## src/rtl/sqrt_lab_pkg.sv

```systemverilog
// sqrt_lab_pkg: shared types and constants for the square-root lab front-end, datapath and display.
package sqrt_lab_pkg;
    localparam int OPERAND_WIDTH = 4;
    localparam int DEBOUNCE_CYCLES_DEFAULT = 1000000;
    localparam int REPEAT_CYCLES_DEFAULT = 50000000;
    typedef enum logic [1:0] {IDLE, CONFIRM_PRESS, HELD, CONFIRM_RELEASE} deb_state_e;
    function automatic int max_int(input int a, input int b);
        return a > b ? a : b;
    endfunction
endpackage

```

## src/rtl/start_request_conditioner_if.sv

```systemverilog
// start_request_conditioner_if: button/switch request bundle between the lab front panel and the sqrt engine.
interface start_request_conditioner_if
    import sqrt_lab_pkg::*;
#(
    parameter int WIDTH = OPERAND_WIDTH
);
    logic             button;
    logic [WIDTH-1:0] switches;
    logic             ready;
    logic             start;
    logic [WIDTH-1:0] operand;
    logic             pending;
    modport master(output button, switches, ready, input start, operand, pending);
    modport slave(input button, switches, ready, output start, operand, pending);
endinterface

```

## src/rtl/sync_2ff.sv

```systemverilog
// sync_2ff: parameterised-width two-flop synchronizer for asynchronous inputs.
module sync_2ff #(
    parameter int W = 1
) (
    input  logic         clock,
    input  logic         reset,
    input  logic [W-1:0] d,
    output logic [W-1:0] q
);
    logic [W-1:0] meta;
    always_ff @(posedge clock or posedge reset) begin
        if (reset) begin
            meta <= '0;
            q    <= '0;
        end else begin
            meta <= d;
            q    <= meta;
        end
    end
endmodule

```

## src/rtl/start_request_conditioner.sv

```systemverilog
// start_request_conditioner: debounced one-shot start pulse with operand capture for the sqrt lab.
// Defining START_REQUEST_REPEAT_EN adds auto-repeat requests while the button stays held.
module start_request_conditioner
    import sqrt_lab_pkg::*;
#(
    parameter int WIDTH           = OPERAND_WIDTH,
    parameter int DEBOUNCE_CYCLES = DEBOUNCE_CYCLES_DEFAULT,
    parameter int REPEAT_CYCLES   = REPEAT_CYCLES_DEFAULT
) (
    input logic clock,
    input logic reset,
    start_request_conditioner_if.slave bus
);
    localparam int CW = $clog2(max_int(DEBOUNCE_CYCLES, REPEAT_CYCLES));
    logic             btn_s;
    logic [WIDTH-1:0] sw_s;
    deb_state_e       state;
    logic [CW-1:0]    cnt;
    logic             pending_r, start_r;
    logic [WIDTH-1:0] pend_op, operand_r;
    logic             stable_done, repeat_done, req, launch;
    sync_2ff #(.W(1)) u_btn_sync (.clock(clock), .reset(reset), .d(bus.button), .q(btn_s));
    sync_2ff #(.W(WIDTH)) u_sw_sync (.clock(clock), .reset(reset), .d(bus.switches), .q(sw_s));
    assign stable_done = cnt == CW'(DEBOUNCE_CYCLES - 1);
`ifdef START_REQUEST_REPEAT_EN
    assign repeat_done = state == HELD && btn_s && cnt == CW'(REPEAT_CYCLES - 1);
`else
    assign repeat_done = 1'b0;
`endif
    assign req    = (state == CONFIRM_PRESS && btn_s && stable_done) || repeat_done;
    assign launch = pending_r && bus.ready;
    always_ff @(posedge clock or posedge reset) begin
        if (reset) begin
            state     <= IDLE;
            cnt       <= '0;
            pending_r <= 1'b0;
            pend_op   <= '0;
            start_r   <= 1'b0;
            operand_r <= '0;
        end else begin
            case (state)
                IDLE: if (btn_s) begin
                    state <= CONFIRM_PRESS;
                    cnt   <= '0;
                end
                CONFIRM_PRESS: if (!btn_s) state <= IDLE;
                else if (stable_done) begin
                    state <= HELD;
                    cnt   <= '0;
                end else cnt <= cnt + 1'b1;
                HELD: if (!btn_s) begin
                    state <= CONFIRM_RELEASE;
                    cnt   <= '0;
                end
`ifdef START_REQUEST_REPEAT_EN
                else cnt <= repeat_done ? '0 : cnt + 1'b1;
`endif
                CONFIRM_RELEASE: if (btn_s) begin
                    state <= HELD;
                    cnt   <= '0;
                end else if (stable_done) state <= IDLE;
                else cnt <= cnt + 1'b1;
                default: state <= IDLE;
            endcase
            // launch consumes the old pend_op; a same-edge request refills the slot
            start_r   <= launch;
            pending_r <= req || (pending_r && !launch);
            if (launch) operand_r <= pend_op;
            if (req && (!pending_r || launch)) pend_op <= sw_s;
        end
    end
    assign bus.start   = start_r;
    assign bus.operand = operand_r;
    assign bus.pending = pending_r;
endmodule
```

## src/flat_wrapper.sv

```systemverilog
// flat-port wrapper written by rule: the top's interface ports become plain ports
module start_request_conditioner_flat import sqrt_lab_pkg::*;
#(
    parameter int WIDTH           = OPERAND_WIDTH,
    parameter int DEBOUNCE_CYCLES = DEBOUNCE_CYCLES_DEFAULT,
    parameter int REPEAT_CYCLES   = REPEAT_CYCLES_DEFAULT
)
  (clock, reset, bus_button, bus_switches, bus_ready, bus_start, bus_operand, bus_pending);
  start_request_conditioner_if #(.WIDTH(WIDTH)) bus_i ();
  input logic clock;
  input logic reset;
  input wire logic [$bits(bus_i.button)-1:0] bus_button;
  input wire logic [$bits(bus_i.switches)-1:0] bus_switches;
  input wire logic [$bits(bus_i.ready)-1:0] bus_ready;
  output wire logic [$bits(bus_i.start)-1:0] bus_start;
  output wire logic [$bits(bus_i.operand)-1:0] bus_operand;
  output wire logic [$bits(bus_i.pending)-1:0] bus_pending;
  assign bus_i.button = bus_button;
  assign bus_i.switches = bus_switches;
  assign bus_i.ready = bus_ready;
  assign bus_start = bus_i.start;
  assign bus_operand = bus_i.operand;
  assign bus_pending = bus_i.pending;
  start_request_conditioner #(.WIDTH(WIDTH), .DEBOUNCE_CYCLES(DEBOUNCE_CYCLES), .REPEAT_CYCLES(REPEAT_CYCLES)) u_core (.clock(clock), .reset(reset), .bus(bus_i));
endmodule
```

## config.mk

```make
export PLATFORM = ihp-sg13g2
export DESIGN_NAME = start_request_conditioner_flat
export DESIGN_NICKNAME = d
export VERILOG_FILES = /design/src/rtl/sqrt_lab_pkg.sv /design/src/rtl/start_request_conditioner_if.sv /design/src/rtl/sync_2ff.sv /design/src/rtl/start_request_conditioner.sv /design/src/flat_wrapper.sv
export SDC_FILE = /design/constraint.sdc
export NUM_CORES = 1
export LEC_CHECK = 0
export ABC_CLOCK_PERIOD_IN_PS = 4250
export BUFFER_PORTS_ARGS = -buffer_cell sg13g2_buf_2
export CAP_MARGIN = 20
export CORE_MARGIN = 22
export CORE_UTILIZATION = 64
export DETAILED_ROUTE_END_ITERATION = 10
export PLACE_DENSITY = 0.89
export SLEW_MARGIN = 0
export SYNTH_ARGS = -nofsm -noshare
export SYNTH_HDL_FRONTEND = slang
export SYNTH_SLANG_ARGS = --single-unit
export TNS_END_PERCENT = 100
```

## constraint.sdc

```tcl
create_clock -name clock -period 4.25 [get_ports clock]
set_input_delay 0.2125 -clock clock [delete_from_list [all_inputs] [get_ports clock]]
set_output_delay 0.2125 -clock clock [all_outputs]
set_load 0.01 [all_outputs]
```

==> flow_summary.toml, run 1 <==
[run_status]
status = "finished clean"

[setup_path]
crit_end = "u_core.cnt[3]"
reg2reg_slack_ns = 2.26
crit_path_cell_trace = "nand4_1 -> nor4_1 -> nand4_1 -> a21oi_2 -> buf_1 -> buf_1 -> or3_1 -> a21oi_1"
path_buf_inv = 2
critPathKind = "register to register"
critPathSlowestCell = "nand4_1"
rr_endpoint = "u_core.cnt[3]"
cpPeakStageDelay_ns = 0.28
setup.worst_path.start = "u_core.cnt[1]"
crit_required_ns = 4.34
critPathTopFamily = "simple AND/OR/NAND/NOR gates"
cp_max_fo = 8
crit_arrival_ns = 2.08
start_kind = "register"
worst_r2r_path_depth = 8
critPathCaptureType = "register"
crit_cells = 8
rr_startpoint = "u_core.cnt[1]"

[floorplan]
fp.dieW_um = 126
num_rows = 21
core_area_um2 = 6480
initial_core_util = 0.663
tapCellCount = 0
die_area_um2 = 15900
die_h_um = 126
num_io_pins = 14

[clock_tree]
hold_buffers = 0
clockRootBuffer = "buf_4"
clock_latency_ns = 0.23
cts.htree.levels = 3
numCtsBuffers = 9
cts_resized = 0
cts_setup_buffers = 0
cts_max_path_buffers = 2
cts_tree = "built"
clk_pin_slew_ns = 0.05
cts_sinks = 48

[global_routing]
grt_pass1_wl_um = 10600
antenna_found_initial = 0
grtUsageTotal = 0.0591
grt_overflow = 0
grt_max_degree = 9
grt_pass1_vias = 1770

[logic_synthesis]
synthTopCellsByCount = "dfrbpq_1 (48), o21ai_1 (27), nor2_1 (20)"
synth_top_area_frac = 0.548
ys_seq_area_frac = 0.548
ys_seq_elements = 48
synth_warnings = 1
syn_nets = 248
ys_types = 31
synth.area.top_cells = "dfrbpq_1 (55%), o21ai_1 (5.7%), mux2_1 (3.8%)"
syn_area_um2 = 4290
yosys.area.top_type = "dfrbpq_1"
synth_area_per_cell_um2 = 17.9
synth_most_common_cell = "dfrbpq_1"
synthCells = 240
synth_ff_type = "dfrbpq_1"

[timing]
drv_fanout = 0
timing.fmax_mhz = 503
period_share = 0.468
clock_skew_ns = 0.00744
worst_pin_slew_ns = 0.390
slew_headroom = 0.844
drv_slew = 0
setup_tns_ns = 0
rsz0062_at_grt = "false"
hold_violations = 0
final-setup-viol-count = 0
min_period_ns = 1.99

[cells_and_area]
synthToLayoutAreaGrowth_pct = 6.34
final_cells = 270
fillCellCount = 314
nets = 280
diodes = 0
drive_above_1_share = 0.107

[power]
leakagePower_uw = 0.138
vdd_drop_max_v = 0.00108
p_per_area_nw_per_um2 = 178

[drt]
wl_um = 6410
via_per_inst = 6.62
wl_per_cell_um = 23.7
initialDrtViolationCount = 129
vias = 1787
antenna_left = 0
drcViolationCount = 0
dr.pass1.iters = 4

[placed_design]
gp_congestion = 0.474
hpwl_um = 4710
dp_cells = 261
io_buffers = 13

[run]
max_cap_viol_count = 0

[worst_hold_path]
holdCritStartpoint = "bus_switches[1]"
hold_class = "input port to register"
[logic make-up (layout without fill, tap and decap cells)]
logic type	after synthesis	count (layout)	share of synthesized area
simple gates	114	114	0.258
flops	48	48	0.548
compound gates	44	44	0.0976
buf+inv	18	48	0.0338
mux	10	10	0.0427
xor+xnor	6	6	0.0203
[layout by cell type, fill, tap and decap left out, types with 5 or more instances in the layout]
cell type / n
a21oi_1: 12
buf_1: 15
buf_2: 13
buf_4: 9
dfrbpq_1: 48
inv_1: 11
mux2_1: 9
nand2_1: 14
nand2b_1: 10
nand3_1: 14
nand3b_1: 6
nand4_1: 10
nor2_1: 20
nor2b_1: 5
nor3_1: 10
nor4_1: 6
o21ai_1: 27
[worst reg2reg max path, stage by stage, from the launching register on]
cell	delay, ns
dfrbpq_1	0.25
nand4_1	0.28
nor4_1	0.25
nand4_1	0.27
a21oi_2	0.22
buf_1	0.20
buf_1	0.21
or3_1	0.12
a21oi_1	0.05
[worst min-delay path by stage]
stage	to	slack [ns]	cells past startpoint
finish	u_core.u_sw_sync.meta[1]	0.06	1
global route	u_core.u_sw_sync.meta[1]	0.04	1
CTS	u_core.u_sw_sync.meta[1]	0.06	1
detailed placement	u_core.u_sw_sync.q[0]	0.18	0
global placement	u_core.u_sw_sync.q[0]	0.18	0
floorplan	u_core.u_btn_sync.q	0.18	0
[per-layer routing]
| metal | part of all wire | wire length, µm | track usage |
|---|---|---|---|
| Metal5 | 0 | 0 | 0 |
| Metal4 | 0.042 | 271 | 0.000298 |
| Metal3 | 0.42 | 2680 | 0.0849 |
| Metal2 | 0.54 | 3460 | 0.161 |
[final cells by class]
class                   count  area, µm²  area share
flip-flops and latches     48       2350       0.515
multi-input cells         174       1800       0.394
repair buffers             28        227      0.0497
clock buffers               9        131      0.0286
inverters                  11       59.9      0.0131
[state kept, by name, summed over array words and instances (netlist names)]
name and count:
u_core.u_btn_sync.meta 1, u_core.bus.operand 4, u_core.pend_op 4, u_core.cnt 26, u_core.bus.pending 1, u_core.state 2
u_core.u_sw_sync.q 4, u_core.bus.start 1, u_core.u_sw_sync.meta 4, u_core.u_btn_sync.q 1
[report_power, final]
group / switching (µW) / total (µW) / internal, µW
Combinational: 17.5 / 25.9 / 8.46
Clock: 89.9 / 168 / 77.7
Sequential: 3.37 / 618 / 614
Total: 111 / 811 / 701
[stage by stage]
stage	hold WS, ns	utilization	instance area, µm²	setup slack [ns]	power, µW
6_report	0.0643	0.705	4570	2.26	811
5_1_grt	0.0370	0.705	4570	2.08	832
4_1_cts	0.0564	0.705	4570	2.34	816
3_5_place_dp	0.184	0.685	4440	2.36	651
3_3_place_gp	0.184	0.685	4440	2.44	650
2_1_floorplan	0.184	-	4290	2.83	645
No activity file was read; power rests on OpenSTA's default activity.
==> run 2: changes to the inputs <==
Settings changed: ABC_CLOCK_PERIOD_IN_PS 4250 to 1700, CORE_UTILIZATION 64 to 54, PLACE_DENSITY 0.89 to 0.8.
Clock period 4.25 ns to 1.7 ns, I/O delays scaled along.
==> run 2 against run 1 <==
  * Wire length grew 8.9%
  * Clock-buffer cell count unchanged
  * Core utilization decreased by 9.2 points
  * Setup slack got worse by 2.1 ns
  * Global-route usage fell by 0.24 points
  * Fmax increased by 26%
  * Combinational power grew to 2.9 times the previous value
  * Clock power rose to 2.5 times the previous value
  * Flip-flop and latch count unchanged
  * Critical endpoint is now u_core.cnt[18]
  * Largest cell class unchanged
==> flow_summary.toml, run 2 (same netlist as run 1, synthesis figures left out) <==
[setup_path]
crit_path_cell_trace = "nand4_1 -> nor4_1 -> nand4_1 -> buf_2 -> a21oi_2 -> buf_1 -> buf_1 -> o21ai_1 -> o21ai_1"
cpPeakStageDelay_ns = 0.26
crit_arrival_ns = 1.68
start_kind = "register"
critPathKind = "register to register"
critPathSlowestCell = "dfrbpq_1"
path_buf_inv = 3
critPathTopFamily = "simple AND/OR/NAND/NOR gates"
cp_max_fo = 7
critPathCaptureType = "register"
crit_required_ns = 1.79

[global_routing]
grtUsageTotal = 0.0567
grt_pass1_vias = 1894
antenna_found_initial = 0
grt_pass1_wl_um = 11300
grt_max_degree = 9
grt_overflow = 0

[placed_design]
io_buffers = 13
dpl_worst_slack_ns = 0.0879
gp_congestion = 0.473
hpwl_um = 5190
dp_cells = 270

[timing]
final-setup-viol-count = 0
clock_skew_ns = 0.00618
worst_pin_slew_ns = 0.374
timing.fmax_mhz = 632
setup_ws_ns = 0.117
min_period_ns = 1.58
drv_fanout = 0
slew_headroom = 0.851
drv_slew = 0
period_share = 0.931
setup_tns_ns = 0
hold_violations = 0

[power]
swShare = 0.141
p_per_area_nw_per_um2 = 433
leakagePower_uw = 0.211
vdd_drop_max_v = 0.00357
p_clk_frac = 0.209
p_comb_frac = 0.036
p_int_uw = 1760
p_sw_uw = 289
pwr-share-seq = 0.755

[drt]
wl_per_cell_um = 24.4
vias = 1868
initialDrtViolationCount = 123
antenna_left = 0
wl_um = 6980
via_per_inst = 6.53
dr.pass1.iters = 4
drcViolationCount = 0

[cells_and_area]
final_common_cell = "dfrbpq_1"
diodes = 0
final_cells = 286
layout.cells.most_common_list = "dfrbpq_1 (48), o21ai_1 (27), buf_1 (24)"
drive_above_1_share = 0.108
fillCellCount = 385
regMostFlops = "u_core.cnt"
largest_reg_flops = 26
synthToLayoutAreaGrowth_pct = 10.2
nets = 296

[floorplan]
fp.dieW_um = 133
tapCellCount = 0
initial_core_util = 0.556
die_h_um = 133
core_area_um2 = 7720
num_io_pins = 14
num_rows = 23
die_area_um2 = 17700

[run]
max_cap_viol_count = 0

[clock_tree]
clk_pin_slew_ns = 0.05
clockRootBuffer = "buf_4"
cts.htree.levels = 3
numCtsBuffers = 9
clock_latency_ns = 0.22
cts_sinks = 48
cts_resized = 0
cts_max_path_buffers = 2
cts_tree = "built"

[run_status]
status = "finished clean"

[worst_hold_path]
hold_class = "input port to register"
-- run 2: cell types whose count changed in the layout (fill, tap and decap cells not counted) --
cell / delta
buf_2: +2
buf_1: +9
dlygate4sd3_1: +5
-- run 2: routing by layer --
layer	part of all wire	GRT usage	up-vias	routed length, µm
Metal2	0.56	0.151	822	3920
Metal5	0.0079	0	-	55
Metal3	0.39	0.0836	53	2740
Metal4	0.038	0.00106	5	267
Metal1	-	-	988	-
-- run 2: worst paths after layout --
kind / from / end / slack, ns / cells after the start
min reg2reg: u_core.u_sw_sync.meta[2] / u_core.u_sw_sync.q[2] / 0.20 / 0
max reg2reg: u_core.cnt[1] / u_core.cnt[18] / 0.12 / 9
min in group asynchronous: reset / u_core.cnt[4] / 0.18 / 2
max: u_core.cnt[1] / u_core.cnt[18] / 0.12 / 9
min: bus_ready / u_core.bus.pending / 0.08 / 3
max in group asynchronous: reset / u_core.cnt[11] / 1.08 / 4
-- run 2: what timing repair did --
item,CTS,global route
setup buffers,0,2
hold buffers,5,0
endpoints found under the hold margin,5,0
endpoints found under the setup margin,0,13
-- run 2: worst reg2reg max path, stage by stage (launching register included) --
cell and delay [ns]:
dfrbpq_1 0.26, nand4_1 0.21, nor4_1 0.22, nand4_1 0.14, buf_2 0.12, a21oi_2 0.07, buf_1 0.17, buf_1 0.14
o21ai_1 0.08, o21ai_1 0.05
-- run 2: metrics by stage --
stage               total power (µW)  hold slack, ns  utilization  cell area [µm²]
finish                          2050          0.0797        0.613             4730
global route                    2110          0.0651        0.613             4730
CTS                             2060          0.0677        0.611             4720
detailed placement              1630           0.176        0.583             4500
global placement                1630           0.176        0.583             4500
floorplan                       1610           0.117            -             4290
-- run 2: final cells by class --
cell class / count / area [µm²] / share of cell area
timing repair buffer: 44 / 392 / 0.0828
clock buffer: 9 / 131 / 0.0276
multi-input combinational: 174 / 1800 / 0.380
inverter: 11 / 59.9 / 0.0127
sequential: 48 / 2350 / 0.497
-- run 2: power by group through the flow --
stage | clock [µW] | sequential, µW | combinational, µW
2_1_floorplan | 0 | 1560 | 49.4
3_3_place_gp | 0 | 1560 | 64.5
3_5_place_dp | 0 | 1570 | 65.9
4_1_cts | 440 | 1550 | 73.1
5_1_grt | 481 | 1540 | 82.0
6_report | 428 | 1550 | 73.9
==> run 3: changes to the inputs <==
Settings changed: CTS_CLUSTER_DIAMETER set to 200, HOLD_SLACK_MARGIN set to 0.12.
==> run 3 against run 2 <==
  * Clock-buffer cell count unchanged
  * Wire length rose by 0.26%
  * Critical endpoint is now u_core.cnt[7]
  * Critical path type unchanged
  * Final area rose by 0.34%
  * Core utilization up 0.21 points
  * First-iteration DRC count shrank 4.1%
  * Clock skew is essentially flat
  * Via count unchanged
  * Non-clock buffer count grew 1
  * Sequential power about the same
  * Largest cell class unchanged
  * Power about the same
  * Setup slack got worse by 0.012 ns
==> flow_summary.toml, run 3 (same netlist as run 1, synthesis figures left out) <==
[floorplan]
num_io_pins = 14
initial_core_util = 0.556
tapCellCount = 0
die_h_um = 133
num_rows = 23
die_area_um2 = 17700
fp.dieW_um = 133
core_area_um2 = 7720

[cells_and_area]
regMostFlops = "u_core.cnt"
nets = 297
final_common_cell = "dfrbpq_1"
synthToLayoutAreaGrowth_pct = 10.6
final_cells = 287
drive_above_1_share = 0.108
post-route-util = 0.615
diodes = 0
layout.cells.most_common_list = "dfrbpq_1 (48), o21ai_1 (27), buf_1 (24)"
largest_reg_flops = 26

[worst_hold_path]
hold_class = "input port to asynchronous set/reset pin"

[drt]
via_per_inst = 6.51
wl_per_cell_um = 24.4
dr.pass1.iters = 4
wl_um = 7000
drcViolationCount = 0
vias = 1868
antenna_left = 0
initialDrtViolationCount = 118

[clock_tree]
cts_max_path_buffers = 2
cts_sinks = 48
clock_latency_ns = 0.22
clockRootBuffer = "buf_4"
cts.htree.levels = 3
clk_pin_slew_ns = 0.05
cts_tree = "built"
numCtsBuffers = 9

[power]
vdd_drop_max_v = 0.00357
p_sw_uw = 289
p_int_uw = 1760
p_per_area_nw_per_um2 = 432
leakagePower_uw = 0.211
pwr-share-seq = 0.754
p_clk_frac = 0.209
p_comb_frac = 0.037
swShare = 0.141

[timing]
period_share = 0.938
timing.fmax_mhz = 627
clock_skew_ns = 0.00610
drv_fanout = 0
final-setup-viol-count = 0
slew_headroom = 0.851
hold_violations = 0
drv_slew = 0
min_period_ns = 1.59
worst_pin_slew_ns = 0.373

[setup_path]
cp_max_fo = 8
critPathKind = "register to register"
critPathCaptureType = "register"
reg2reg_slack_ns = 0.11
start_kind = "register"
crit_arrival_ns = 1.70
crit_required_ns = 1.81

[global_routing]
antenna_found_initial = 0
grt_max_degree = 9
grtUsageTotal = 0.0569
grt_pass1_vias = 1901
grt_pass1_wl_um = 11400
grt_overflow = 0

[placed_design]
dp_cells = 270
io_buffers = 13
hpwl_um = 5190
gp_congestion = 0.473

[run_status]
status = "finished clean"

[run]
max_cap_viol_count = 0
[run 3: worst max-delay path, cell delays in order (launching register included)]
cell	delay, ns
dfrbpq_1	0.26
nand4_1	0.21
nor4_1	0.22
nand4_1	0.14
buf_2	0.12
a21o_1	0.22
buf_1	0.13
nand2b_2	0.09
o21ai_1	0.09
[run 3: layout make-up]
type	count	area, µm²
inverter	11	59.9
sequential	48	2350
multi-input combinational	174	1800
timing repair buffer	45	408
clock buffer	9	131
fill	384	2970
[run 3: path summary, 6_finish.rpt]
| kind | from | end | cells past startpoint |
|---|---|---|---|
| worst max register to register | u_core.cnt[1] | u_core.cnt[7] | 8 |
| max in group asynchronous | reset | u_core.cnt[11] | 4 |
| worst min-delay path | reset | u_core.cnt[4] | 2 |
| worst min register to register | u_core.u_sw_sync.meta[2] | u_core.u_sw_sync.q[2] | 0 |
| min in group clock | u_core.u_sw_sync.meta[2] | u_core.u_sw_sync.q[2] | 0 |
| worst max-delay path | u_core.cnt[1] | u_core.cnt[7] | 8 |
[run 3: layer usage]
layer | vias up | global-route usage | wire length, µm
Metal4 | 5 | 0.00106 | 235
Metal3 | 54 | 0.0838 | 2750
Metal1 | 989 | - | -
Metal5 | - | 0 | 56
Metal2 | 820 | 0.151 | 3950
[run 3: per-stage QoR]
step / hold WS (ns) / setup WS [ns] / setup TNS [ns] / power (µW) / instance area (µm²)
2_1_floorplan: 0.117 / 0.285 / 0 / 1610 / 4290
3_3_place_gp: 0.176 / 0.188 / 0 / 1630 / 4500
3_5_place_dp: 0.176 / 0.0879 / 0 / 1630 / 4500
4_1_cts: 0.161 / 0.0588 / 0 / 2060 / 4730
5_1_grt: 0.158 / -0.0537 / -0.121 / 2110 / 4750
6_report: 0.176 / 0.105 / 0 / 2050 / 4750
[run 3: power by group through the flow]
stage	Combinational (µW)	Clock, µW	Sequential [µW]
5_1_grt	83.5	481	1540
3_3_place_gp	64.5	0	1560
6_report	75.4	428	1550
2_1_floorplan	49.4	0	1560
4_1_cts	74.5	440	1550
3_5_place_dp	65.9	0	1570
[run 3: repair_timing]
item	in CTS	in global routing
hold endpoints to repair	7	0
hold buffers	6	0
resized for setup	0	0
setup buffers	0	2
endpoints found under the setup margin	0	13
